==> config.mk <==
export PLATFORM = asap7
export DESIGN_NAME = memif_wide
export DESIGN_NICKNAME = d
export VERILOG_FILES = /design/src/rtl/memif_wide_pkg.sv /design/src/rtl/memif_wide_lanes.sv /design/src/rtl/memif_wide.sv
export SDC_FILE = /design/constraint.sdc
export NUM_CORES = 1
export LEC_CHECK = 0
export BUFFER_PORTS_ARGS = -buffer_cell BUFx2_ASAP7_75t_R
export CORE_UTILIZATION = 47
export CORNER = BC
export DETAILED_ROUTE_END_ITERATION = 10
export PLACE_DENSITY = 0.79
export SYNTH_ARGS = -nofsm -noshare
export SYNTH_HDL_FRONTEND = slang
export SYNTH_SLANG_ARGS = --single-unit
==> constraint.sdc <==
# times in ps, capacitances in fF
create_clock -name clk -period 196 [get_ports clk]
set_input_delay 19.6 -clock clk [delete_from_list [all_inputs] [get_ports clk]]
set_output_delay 19.6 -clock clk [all_outputs]
set_load 0.5 [all_outputs]
==> src/rtl/memif_wide_pkg.sv <==
`default_nettype none
//============================================================================
// Module      : memif_wide_pkg
// Description : Shared constants for the memif_wide register-to-memory
//               bridge: FSM state encoding, slave register indices and
//               CTRL/STAT bit positions.
// Revision    : 1.0 - initial release
//============================================================================
package memif_wide_pkg;

    // FSM state encoding
    localparam logic [1:0] ST_IDLE = 2'd0;
    localparam logic [1:0] ST_MWR  = 2'd1;
    localparam logic [1:0] ST_MRD  = 2'd2;
    localparam logic [1:0] ST_DONE = 2'd3;

    // Slave register word indices
    localparam int REG_ADDR  = 0;
    localparam int REG_CTRL  = 1;
    localparam int REG_LANE0 = 2;

    // CTRL/STAT bit positions
    localparam int CTRL_AUTOINC = 0;
    localparam int CTRL_BUSY    = 1;
    localparam int CTRL_ERR     = 2;

endpackage
`default_nettype wire

==> src/rtl/memif_wide_lanes.sv <==
`default_nettype none
//============================================================================
// Module      : memif_wide_lanes
// Description : DW-bit data word held as DW/32 slave-visible 32-bit lanes.
//               Lane k lives at slave address REG_LANE0+k.
// Ports       : clk, reset      - clock, synchronous active-high reset
//               wr_en, addr,    - slave lane write (decoded from addr)
//               wdata
//               load_en,        - whole-word load from the master side
//               load_data
//               word            - full data word (master write data)
//               rdata           - lane read mux, 0 for non-lane addresses
// Revision    : 1.0 - initial release
//============================================================================
module memif_wide_lanes
    import memif_wide_pkg::*;
#(
    parameter int DW  = 64,
    parameter int SAW = 2
)(
    input  logic           clk,
    input  logic           reset,
    input  logic           wr_en,
    input  logic [SAW-1:0] addr,
    input  logic [31:0]    wdata,
    input  logic           load_en,
    input  logic [DW-1:0]  load_data,
    output logic [DW-1:0]  word,
    output logic [31:0]    rdata
);

    localparam int LANES = DW / 32;

    logic [31:0] r_lane [LANES];

    // Slave writes and master loads are never simultaneous (IDLE vs MRD),
    // the load still takes priority for safety.
    always_ff @(posedge clk) begin
        for (int i = 0; i < LANES; i++) begin
            if (reset) begin
                r_lane[i] <= '0;
            end else if (load_en) begin
                r_lane[i] <= load_data[32*i +: 32];
            end else if (wr_en && (addr == SAW'(REG_LANE0 + i))) begin
                r_lane[i] <= wdata;
            end
        end
    end

    always_comb begin
        rdata = '0;
        for (int i = 0; i < LANES; i++) begin
            if (addr == SAW'(REG_LANE0 + i)) begin
                rdata = r_lane[i];
            end
        end
    end

    genvar g;
    generate
        for (g = 0; g < LANES; g++) begin : g_pack
            assign word[32*g +: 32] = r_lane[g];
        end
    endgenerate

endmodule
`default_nettype wire

==> src/rtl/memif_wide.sv <==
`default_nettype none
//============================================================================
// Module      : memif_wide
// Description : 32-bit Avalon-MM slave register window driving one DW-bit
//               Avalon-MM master transfer per top-lane access.
//               Map: 0=ADDR, 1=CTRL/STAT (AUTOINC, BUSY, ERR), 2..LANES+1
//               = data lanes. Top lane access starts the master transfer.
// Ports       : clk, reset                 - clock, sync active-high reset
//               s_address/s_write/s_read/  - 32-bit slave side
//               s_writedata/s_readdata/s_waitrequest
//               m_address/m_write/m_read/  - DW-bit master side
//               m_writedata/m_readdata/m_waitrequest
// Options     : MEMIF_WIDE_TIMEOUT_EN - master watchdog; after TIMEOUT
//               stalled cycles the transfer is abandoned and ERR is set.
// Revision    : 1.0 - initial release
//============================================================================
module memif_wide
    import memif_wide_pkg::*;
#(
    parameter int DW      = 64,
    parameter int AW      = 32,
    parameter int SAW     = 2,
    parameter int TIMEOUT = 1024
)(
    input  logic           clk,
    input  logic           reset,
    input  logic [SAW-1:0] s_address,
    input  logic           s_write,
    input  logic           s_read,
    input  logic [31:0]    s_writedata,
    output logic [31:0]    s_readdata,
    output logic           s_waitrequest,
    output logic [AW-1:0]  m_address,
    output logic           m_write,
    output logic           m_read,
    output logic [DW-1:0]  m_writedata,
    input  logic [DW-1:0]  m_readdata,
    input  logic           m_waitrequest
);

    localparam int             LANES  = DW / 32;
    localparam logic [SAW-1:0] TOP    = SAW'(LANES + 1);
    localparam logic [SAW-1:0] A_ADDR = SAW'(REG_ADDR);
    localparam logic [SAW-1:0] A_CTRL = SAW'(REG_CTRL);

    logic [1:0]    r_state;
    logic [AW-1:0] r_addr;
    logic          r_autoinc;
    logic          r_mwr;
    logic          r_mrd;

    logic          w_access;
    logic          w_start;
    logic          w_xfer;
    logic          w_err;
    logic          w_inc_ok;
    logic          w_lane_wr;
    logic          w_lane_load;
    logic [31:0]   w_lane_rdata;
    logic [31:0]   w_ctrl;
    logic [DW-1:0] w_word;

    assign w_access = s_write | s_read;
    assign w_start  = (r_state == ST_IDLE) && w_access && (s_address == TOP);
    assign w_xfer   = (r_state == ST_MWR) || (r_state == ST_MRD);

`ifdef MEMIF_WIDE_TIMEOUT_EN
    localparam int CW = $clog2(TIMEOUT + 1);

    logic [CW-1:0] r_cnt;
    logic          r_err;
    logic          r_timed_out;
    logic          w_expire;

    // Fires on the stalled cycle that brings the count up to TIMEOUT.
    assign w_expire = w_xfer && m_waitrequest && (r_cnt == CW'(TIMEOUT - 1));
    assign w_err    = r_err;
    // An abandoned transfer must not advance the address.
    assign w_inc_ok = r_autoinc && !r_timed_out;

    always_ff @(posedge clk) begin
        if (reset) begin
            r_cnt       <= '0;
            r_err       <= 1'b0;
            r_timed_out <= 1'b0;
        end else begin
            if (w_start) begin
                r_cnt <= '0;
            end else if (w_xfer && m_waitrequest) begin
                r_cnt <= r_cnt + 1'b1;
            end

            if (w_expire) begin
                r_err <= 1'b1;
            end else if ((r_state == ST_IDLE) && s_write && (s_address == A_CTRL)
                         && s_writedata[CTRL_ERR]) begin
                r_err <= 1'b0;
            end

            if (w_expire) begin
                r_timed_out <= 1'b1;
            end else if (r_state == ST_DONE) begin
                r_timed_out <= 1'b0;
            end
        end
    end
`else
    assign w_err    = 1'b0;
    assign w_inc_ok = r_autoinc;
`endif

    // Only a top-lane start or a slave access during the master transfer
    // stalls; DONE releases the pending access.
    assign s_waitrequest = w_start || (w_xfer && w_access);

    // Lane writes happen only in IDLE; the top-lane write of a start is
    // captured on the start edge so m_writedata is complete in MWR.
    assign w_lane_wr   = (r_state == ST_IDLE) && s_write;
    assign w_lane_load = (r_state == ST_MRD) && !m_waitrequest;

    always_ff @(posedge clk) begin
        if (reset) begin
            r_state   <= ST_IDLE;
            r_addr    <= '0;
            r_autoinc <= 1'b0;
            r_mwr     <= 1'b0;
            r_mrd     <= 1'b0;
        end else begin
            case (r_state)
                ST_IDLE: begin
                    if (s_write && (s_address == A_ADDR)) begin
                        r_addr <= AW'(s_writedata);
                    end
                    if (s_write && (s_address == A_CTRL)) begin
                        r_autoinc <= s_writedata[CTRL_AUTOINC];
                    end
                    if (w_start) begin
                        // Write wins when both strobes are high.
                        if (s_write) begin
                            r_mwr   <= 1'b1;
                            r_state <= ST_MWR;
                        end else begin
                            r_mrd   <= 1'b1;
                            r_state <= ST_MRD;
                        end
                    end
                end
                ST_MWR, ST_MRD: begin
                    if (!m_waitrequest) begin
                        r_mwr   <= 1'b0;
                        r_mrd   <= 1'b0;
                        r_state <= ST_DONE;
                    end
`ifdef MEMIF_WIDE_TIMEOUT_EN
                    else if (w_expire) begin
                        r_mwr   <= 1'b0;
                        r_mrd   <= 1'b0;
                        r_state <= ST_DONE;
                    end
`endif
                end
                default: begin
                    if (w_inc_ok) begin
                        r_addr <= r_addr + AW'(DW / 8);
                    end
                    r_state <= ST_IDLE;
                end
            endcase
        end
    end

    memif_wide_lanes #(
        .DW  (DW),
        .SAW (SAW)
    ) u_lanes (
        .clk       (clk),
        .reset     (reset),
        .wr_en     (w_lane_wr),
        .addr      (s_address),
        .wdata     (s_writedata),
        .load_en   (w_lane_load),
        .load_data (m_readdata),
        .word      (w_word),
        .rdata     (w_lane_rdata)
    );

    always_comb begin
        w_ctrl               = '0;
        w_ctrl[CTRL_AUTOINC] = r_autoinc;
        w_ctrl[CTRL_BUSY]    = (r_state != ST_IDLE);
        w_ctrl[CTRL_ERR]     = w_err;
    end

    always_comb begin
        s_readdata = w_lane_rdata;
        if (s_address == A_ADDR) begin
            s_readdata = 32'(r_addr);
        end else if (s_address == A_CTRL) begin
            s_readdata = w_ctrl;
        end
    end

    assign m_address   = r_addr;
    assign m_write     = r_mwr;
    assign m_read      = r_mrd;
    assign m_writedata = w_word;

endmodule
`default_nettype wire
==> flow_metrics.env, run 1 <==
export IMPL_status="finished with violations"
export IMPL_violations="setup timing"
export IMPL_m2_length_um=967
export IMPL_grt_ovfl_total=0
export IMPL_max_freq_mhz=4910
export IMPL_switchingPower_uw=611
export IMPL_die_x_um=15.7
export IMPL_period_minus_slack_ps=204
export IMPL_cp_required_ps=237
export IMPL_root_buffer="BUFx4"
export IMPL_synth_compound_area_frac=0.330
export IMPL_synth_warnings=1
export IMPL_row_count=50
export IMPL_chipHeight_um=15.7
export IMPL_syn_mean_instance_area_sq_um=0.120
export IMPL_multi_input_area_sq_um=50.3
export IMPL_io_pins=234
export IMPL_startpoint="r_state[0]"
export IMPL_cp_arrival_ps=245
export IMPL_synth_area_top_cells="DFFHQNx1, AO221x1, AO21x1, NOR2x1, OAI22x1"
export IMPL_clock_path_buffers=2
export IMPL_num_antenna_cells=0
export IMPL_seq_area_frac_synth=0.334
export IMPL_tritoncts="done"
export IMPL_dr_wl_m3_um=1380
export IMPL_drc=0
export IMPL_powerDensity_nw_per_um2=15600
export IMPL_timing_rr_start="r_state[0]"
export IMPL_path_class="flop to flop"
export IMPL_finClkSkew_ps=3.61
export IMPL_dp_hpwl_um=1920
export IMPL_synth_xor_xnor_area_share=0.00182
export IMPL_final_net_count=1314
export IMPL_grt_pass1_vias=8776
export IMPL_p_clk_frac=0.248
export IMPL_finalHoldViolations=0
export IMPL_cts_sink_count=101
export IMPL_seqCellArea_sq_um=29.5
export IMPL_synth_top_area_share=0.334
export IMPL_holdCritPathClass="primary input to flop"
export IMPL_cp_end_kind="flop"
export IMPL_path_clk_slew_ps=21
export IMPL_core_sq_um=184
export IMPL_synth_comb_area_leader="compound AO/OA/AOI/OAI gates"
export IMPL_drt_initial_drc_count=235
export IMPL_drv_cap=0
export IMPL_p_int_mw=1.44
export IMPL_yosysTopAreaCell="DFFHQNx1"
export IMPL_ys_types=28
export IMPL_synth_ff_type="DFFHQNx1"
export IMPL_numCtsBuffers=9
export IMPL_crit_fanout=8
export IMPL_setup_violations_final=42
export IMPL_vdd_drop_max_uv=4860
export IMPL_synthAdderAreaFrac=0
export IMPL_numPortBuffers=233
export IMPL_p_leak_nw=85.5
export IMPL_syn_nets=839
export IMPL_area_growth_pct=48.9
export IMPL_rsz0062_at_grt="true"
export IMPL_pwr_share_seq=0.434
export IMPL_slew_violations=0
export IMPL_switching_share=0.299
export IMPL_dr_total_vias=9431
export IMPL_n_fill_cell=879
export IMPL_comb_power_share=0.318
export IMPL_synthSimpleGateAreaFrac=0.226
export IMPL_routed_wl_m4_um=460
export IMPL_dieArea_sq_um=246
export IMPL_grt_first_pass_wirelength_um=4400
export IMPL_wl_per_cell_um=2.23
export IMPL_ys_ff_latch=101
export IMPL_synth_most_common_cell="INVx1"
export IMPL_grt_max_degree=33
export IMPL_hold_path_startpoint="s_writedata[0]"
export IMPL_synth_area_sq_um=88.1
export IMPL_timing_final_crit_share=1.04
export IMPL_place_ws_ps=-10.5
export IMPL_cp_start_kind="flop"
export IMPL_clk_latency_ps=51
export IMPL_routed_via_density=7.17
export IMPL_grt_usage=0.139
export IMPL_relSlewSlack=0.628
export IMPL_tightest_slew_ps=119
export IMPL_first_pass_iters=4
export IMPL_synth_common_cells="INVx1, DFFHQNx1, AO21x1, NOR2x1, AO221x1"
export IMPL_gp_congestion=0.570
export IMPL_routed_wl_um=2930
export IMPL_place_area_sq_um=111
export IMPL_cts_max_level=3
export IMPL_start_util=0.478
export IMPL_drive_gt1_frac=0.527
export IMPL_synthArstFlopShare=0
export IMPL_synth_cells=736
export IMPL_ant_nets=0
export IMPL_setup_ws_ps=-7.71
export IMPL_fin_area_sq_um=131
[metrics by stage]
stage          TNS [ps]  hold slack, ps  instances  total power, mW  utilization
3_5_place_dp      -59.4            38.8       1083             1.43        0.603
5_1_grt            -304            1.41       1316             2.09        0.711
4_1_cts           -47.9          0.0798       1305             2.01        0.697
2_1_floorplan      -178            24.8        736             1.24            -
6_report           -168            3.62       1316             2.05        0.711
3_3_place_gp      -31.0            38.6       1083             1.43        0.603
[metal layers]
metal	part of all wire	vias to the layer above	global-route usage
M7	0	-	0
M6	0	0	0
M5	0.041	0	0.0360
M4	0.16	135	0.0529
M3	0.47	895	0.280
M2	0.33	4853	0.305
M1	-	3548	-
[power groups by stage]
stage          Clock, mW  Combinational (mW)  Sequential [mW]
5_1_grt            0.524               0.674            0.892
2_1_floorplan          0               0.317            0.920
3_5_place_dp           0               0.516            0.918
4_1_cts            0.504               0.618            0.886
6_report           0.507               0.651            0.889
3_3_place_gp           0               0.514            0.917
[repair_timing]
| item | CTS | global route |
|---|---|---|
| resized for setup | 7 | 33 |
| endpoints found under the setup margin | 14 | 75 |
| cloned | 0 | 2 |
| setup buffers | 8 | 10 |
| endpoints found under the hold margin | 85 | 1 |
| hold buffers | 198 | 1 |
| pin swaps | 4 | 7 |
[cell usage in the layout, fill, tap and decap left out, types with 2 or more instances in the layout]
| master | count |
|---|---|
| BUFx2 | 433 |
| NAND2x2 | 2 |
| AND3x4 | 2 |
| BUFx4f | 6 |
| AOI211x1 | 2 |
| OA211x2 | 11 |
| NOR2x1 | 65 |
| AND2x2 | 37 |
| OR3x1 | 20 |
| NOR2x2 | 10 |
| OAI22x1 | 35 |
| OR3x2 | 2 |
| OR5x1 | 11 |
| NAND2x1 | 19 |
| DFFHQNx1 | 100 |
| BUFx4 | 9 |
| AO21x1 | 78 |
| AO221x1 | 70 |
| OR2x2 | 8 |
| BUFx3 | 69 |
| INVx1 | 111 |
| BUFx6f | 19 |
| OA21x2 | 21 |
| AOI21x1 | 14 |
| NOR3x1 | 2 |
| OAI21x1 | 9 |
| BUFx12f | 4 |
| AO32x1 | 3 |
| AND3x1 | 10 |
| AND4x1 | 5 |
| OR4x1 | 18 |
[cell type report]
class | count | share of cell area
multi-input combinational | 461 | 0.383
timing repair buffer | 526 | 0.317
sequential | 101 | 0.225
inverter | 112 | 0.0375
tap | 100 | 0.0222
clock buffer | 15 | 0.0141
clock inverter | 1 | 0.000778
[critical path, stage by stage, from the launching register on]
cell and delay (ps):
DFFHQNx1 40, BUFx6f 16, BUFx12f 14, AND3x4 22, AND3x1 16, OR3x2 33
BUFx6f 21, NOR2x1 9, AO221x1 16
[cells by family after synthesis]
logic type      after synthesis
xor+xnor                      1
compound gates              244
simple gates                216
buf+inv                     174
flops                       101
[state kept, by name, summed over array words and instances (netlist names)]
register        flops
r_state             2
m_read              1
m_write             1
r_autoinc           1
m_address          32
u_lanes.r_lane     64
[worst paths after layout]
check	end	slack, ps	depth (start not counted)
worst min register to register	m_read	49	2
worst min-delay path	r_autoinc	4	3
worst max-delay path	u_lanes.r_lane[0][13]	-8	8
worst max register to register	u_lanes.r_lane[0][13]	-8	8
Note: power is estimated with default switching activity, not from simulation.
==> run 2, diff against run 1 <==
ABC_AREA = 0   (was default)
CORE_UTILIZATION = 40   (was 47)
PLACE_DENSITY = 0.69   (was 0.79)
clock period = 170 ps   (was 196 ps; I/O delays follow)
==> run 2 against run 1 <==
Net effect: setup slack got worse by 26 ps; clock skew up 0.78 ps; routed wire length grew 5.3%; highest routed layer unchanged; register-to-register slack worse by 26 ps; the flow still finishes with violations (setup timing); first-iteration DRC count increased by 10%.
==> flow_metrics.env, run 2 (synthesized netlist as in run 1, its figures left out) <==
export IMPL_final_net_count=1409
export IMPL_drc=0
export IMPL_worstHoldPathCells=4
export IMPL_die_x_um=16.8
export IMPL_grt_pass1_vias=9137
export IMPL_layout_commonest_cell="BUFx2"
export IMPL_routed_via_density=6.83
export IMPL_grt_usage=0.129
export IMPL_clock_path_buffers=2
export IMPL_place_ws_ps=-37.1
export IMPL_grt_max_degree=33
export IMPL_relSlewSlack=0.745
export IMPL_cp_start_kind="flop"
export IMPL_instances_no_fill=1419
export IMPL_start_util=0.408
export IMPL_slew_violations=0
export IMPL_violations="setup timing"
export IMPL_largest_register="u_lanes.r_lane"
export IMPL_drt_initial_drc_count=259
export IMPL_tightest_slew_ps=81.5
export IMPL_tritoncts="done"
export IMPL_drv_cap=0
export IMPL_gp_congestion=0.570
export IMPL_largest_reg_flops=64
export IMPL_cts_max_level=3
export IMPL_routed_wl_um=3090
export IMPL_cp_end_kind="flop"
export IMPL_grt_ovfl_total=0
export IMPL_setup_violations_final=117
export IMPL_path_class="flop to flop"
export IMPL_max_freq_mhz=4900
export IMPL_crit_fanout=11
export IMPL_cts_sink_count=101
export IMPL_area_growth_pct=63.3
export IMPL_rrSetupSlack_ps=-34
export IMPL_root_buffer="BUFx4"
export IMPL_clk_latency_ps=51
export IMPL_rsz0062_at_grt="true"
export IMPL_finClkSkew_ps=4.39
export IMPL_finalHoldViolations=0
export IMPL_p_leak_nw=102
export IMPL_dr_total_vias=9698
export IMPL_chipHeight_um=16.8
export IMPL_status="finished with violations"
export IMPL_numPortBuffers=233
export IMPL_layout_common_cells="BUFx2, BUFx3, INVx1"
export IMPL_cp_required_ps=208
export IMPL_grt_first_pass_wirelength_um=4670
export IMPL_ant_nets=0
export IMPL_path_clk_slew_ps=24
export IMPL_reg2reg_depth=6
export IMPL_powerDensity_nw_per_um2=17700
export IMPL_cp_arrival_ps=242
export IMPL_drive_gt1_frac=0.593
export IMPL_holdCritPathClass="primary input to flop"
export IMPL_period_minus_slack_ps=204
export IMPL_vdd_drop_max_uv=6170
export IMPL_wl_per_cell_um=2.17
export IMPL_setup_ws_ps=-33.9
export IMPL_placedCellCount=1116
export IMPL_dieArea_sq_um=284
export IMPL_first_pass_iters=4
export IMPL_num_antenna_cells=0
export IMPL_row_count=54
export IMPL_dp_hpwl_um=2030
export IMPL_core_sq_um=216
export IMPL_timing_final_crit_share=1.20
export IMPL_io_pins=234
export IMPL_numCtsBuffers=9
==> run 2: final cells by class <==
cell class,instances,area (sq um)
timing repair buffer,621,51.6
fill,1111,71.9
inverter,112,5.12
tap,108,3.15
clock buffer,16,2.29
multi-input combinational,461,52.2
sequential,101,29.5
==> run 2: worst paths after layout <==
check	from	to
max	m_address[14]	m_address[21]
min	s_writedata[12]	m_address[12]
max reg2reg	m_address[14]	m_address[21]
min reg2reg	m_read	m_read
==> run 2: metal layers <==
layer	wire length, um	track usage	vias to the layer above
M7	0	0	-
M6	0	0	0
M1	-	-	3736
M5	113	0.0329	0
M2	1080	0.293	5091
M3	1460	0.257	741
M4	438	0.0442	130
==> run 2: metrics by stage <==
stage	hold WS, ps	TNS [ps]	utilization	cell area (sq um)	power, mW
6_report	2.98	-2379	0.667	144	2.55
5_1_grt	0.296	-2855	0.667	144	2.61
4_1_cts	2.15	-2205	0.656	142	2.52
3_5_place_dp	32.6	-1626	0.528	114	1.68
3_3_place_gp	33.5	-1490	0.528	114	1.67
2_1_floorplan	21.9	-1560	-	89.4	1.44
==> run 2: critical path, cell delays in order (launching register included) <==
cell and delay, ps:
DFFHQNx1 41, OR4x1 30, OR5x1 37, BUFx6f 18
OR5x1 32, AO221x1 23, AOI21x1 9
==> run 2: report_power, final <==
group | switching (mW) | total [mW] | internal (mW)
clock | 0.319 | 0.660 | 0.341
combinational | 0.378 | 0.875 | 0.497
sequential | 0.0449 | 1.02 | 0.972
total | 0.742 | 2.55 | 1.81
==> run 2: timing repair <==
item                                   4_1_cts  5_1_grt
hold buffers                               196        0
setup endpoints to repair                  129      139
gates cloned                                 6        0
resized for setup                          110       53
pin swaps                                   16       35
setup buffers                               79       23
endpoints found under the hold margin       88        0
==> run 3, diff against run 2 <==
PLACE_DENSITY = 0.77   (was 0.69)
==> run 3 against run 2 <==
Net effect: the run still ends with setup timing unresolved; via count grew 7.7%; clock power about the same; setup slack got worse by 8.6 ps; total power grew 3.7%; register-to-register slack got worse by 6 ps; critical path type is now flop to output pin; highest routed layer unchanged.
==> flow_metrics.env, run 3 (synthesized netlist as in run 1, its figures left out) <==
export IMPL_status="finished with violations"
export IMPL_violations="setup timing"
export IMPL_cp_slowest_cell="DFFHQNx1"
export IMPL_setup_violations_final=127
export IMPL_timing_final_crit_share=1.25
export IMPL_cts_sink_count=101
export IMPL_area_growth_pct=71.2
export IMPL_max_freq_mhz=4710
export IMPL_vdd_drop_max_uv=8110
export IMPL_root_buffer="BUFx4"
export IMPL_startpoint="r_state[0]"
export IMPL_tritoncts="done"
export IMPL_finalPower_mw=2.65
export IMPL_ant_nets=0
export IMPL_largest_reg_flops=64
export IMPL_dr_total_vias=10400
export IMPL_start_util=0.408
export IMPL_core_sq_um=216
export IMPL_drt_initial_drc_count=281
export IMPL_layout_commonest_cell="BUFx2"
export IMPL_row_count=54
export IMPL_drive_gt1_frac=0.608
export IMPL_routed_wl_um=3550
export IMPL_numCtsBuffers=9
export IMPL_final_net_count=1453
export IMPL_fin_area_sq_um=151
export IMPL_grt_ovfl_total=0
export IMPL_drc=0
export IMPL_cp_arrival_ps=196
export IMPL_period_minus_slack_ps=213
export IMPL_chipHeight_um=16.8
export IMPL_grt_usage=0.145
export IMPL_powerDensity_nw_per_um2=17600
export IMPL_cp_required_ps=153
export IMPL_setup_ws_ps=-42.5
export IMPL_holdCritPathClass="primary input to flop"
export IMPL_layout_common_cells="BUFx2, BUFx3, DFFHQNx1"
export IMPL_routed_via_density=7.14
export IMPL_place_area_sq_um=116
export IMPL_grt_first_pass_wirelength_um=5210
export IMPL_gp_congestion=0.574
export IMPL_numPortBuffers=233
export IMPL_cts_max_level=3
export IMPL_path_class="flop to output pin"
export IMPL_finClkSkew_ps=4.17
export IMPL_path_clk_slew_ps=24
export IMPL_dieArea_sq_um=284
export IMPL_die_x_um=16.8
export IMPL_dp_hpwl_um=2060
export IMPL_hold_path_startpoint="m_readdata[0]"
export IMPL_io_pins=234
export IMPL_crit_fanout=2
export IMPL_finalHoldViolations=0
export IMPL_wl_per_cell_um=2.43
export IMPL_whs_ps=2.15
export IMPL_first_pass_iters=4
export IMPL_cp_slowest_stage_delay_ps=42
export IMPL_tightest_slew_ps=77.6
export IMPL_clock_path_buffers=2
export IMPL_rrSetupSlack_ps=-40
export IMPL_cp_end_kind="output pin"
export IMPL_drv_cap=0
export IMPL_post_route_util=0.699
export IMPL_p_leak_nw=113
export IMPL_cpMostUsedCell="BUFx6f"
export IMPL_rsz0062_at_grt="true"
export IMPL_grt_pass1_vias=9881
export IMPL_timing_rr_start="r_state[1]"
export IMPL_num_antenna_cells=0
export IMPL_clk_latency_ps=52
export IMPL_crit_chain="BUFx3 -> BUFx6f -> NAND2x2 -> BUFx6f -> BUFx6f -> AO21x1 -> AO21x1 -> BUFx3"
export IMPL_slew_violations=0
export IMPL_grt_max_degree=21
export IMPL_largest_register="u_lanes.r_lane"
export IMPL_cp_start_kind="flop"
export IMPL_relSlewSlack=0.758
[run 3: changes by cell type in the layout (fill, tap and decap cells not counted), moves of 2 or more]
cell     delta
BUFx6f     +22
INVx1       -2
BUFx3      +18
INVx3       +3
BUFx2       -2
BUFx4f      -5
BUFx12f     +9
[run 3: through the flow]
stage,worst slack (ps),setup TNS (ps),cells
after floorplan,-46.1,-1560,736
after global placement,-35.5,-1442,1130
after detailed placement,-37.1,-1543,1130
after CTS,-41.0,-2414,1445
after global routing,-50.0,-3459,1462
final,-42.5,-2943,1462
[run 3: cell type report]
class                           instances  area, sq um
Clock buffer                           14         2.17
Clock inverter                          1       0.0729
Fill cell                             918         64.9
Inverter                              112         5.21
Multi-Input combinational cell        461         52.4
Sequential cell                       101         29.5
Tap cell                              108         3.15
Timing Repair Buffer                  665         58.3
[run 3: timing repair]
| action | CTS | global route |
|---|---|---|
| setup buffers | 93 | 26 |
| pin swaps | 51 | 44 |
| hold endpoints to repair | 89 | 0 |
| endpoints found under the setup margin | 125 | 142 |
| hold buffers | 194 | 0 |
| gates cloned | 16 | 3 |
| resized for setup | 142 | 71 |
[run 3: report_power, final]
group / switching (mW) / leakage [nW] / internal [mW] / total [mW]
Clock: 0.321 / 1.96 / 0.340 / 0.662
Combinational: 0.408 / 94.6 / 0.558 / 0.966
Sequential: 0.0474 / 16.6 / 0.972 / 1.02
Total: 0.777 / 113 / 1.87 / 2.65
[run 3: final timing paths]
check	to	cells after the start
setup / recovery	s_readdata[1]	8
hold / removal	u_lanes.r_lane[0][0]	4
setup reg to reg	u_lanes.r_lane[1][10]	8
hold reg to reg	m_read	2
[run 3: routing by layer]
layer	global-route usage	routed length (um)	vias to the layer above
M6	0	0	0
M1	-	-	3823
M5	0.0392	139	0
M3	0.309	1770	1023
M7	0	0	-
M2	0.304	1100	5450
M4	0.0515	541	149
[run 3: worst max-delay path, delay by kind of cell, from the launching register on]
| family | cells | cell delay (ps) |
|---|---|---|
| flip-flops | 1 | 42 |
| AND/OR/NAND/NOR | 1 | 6 |
| AO/OA/AOI/OAI | 2 | 28 |
| buffers and inverters | 5 | 66 |
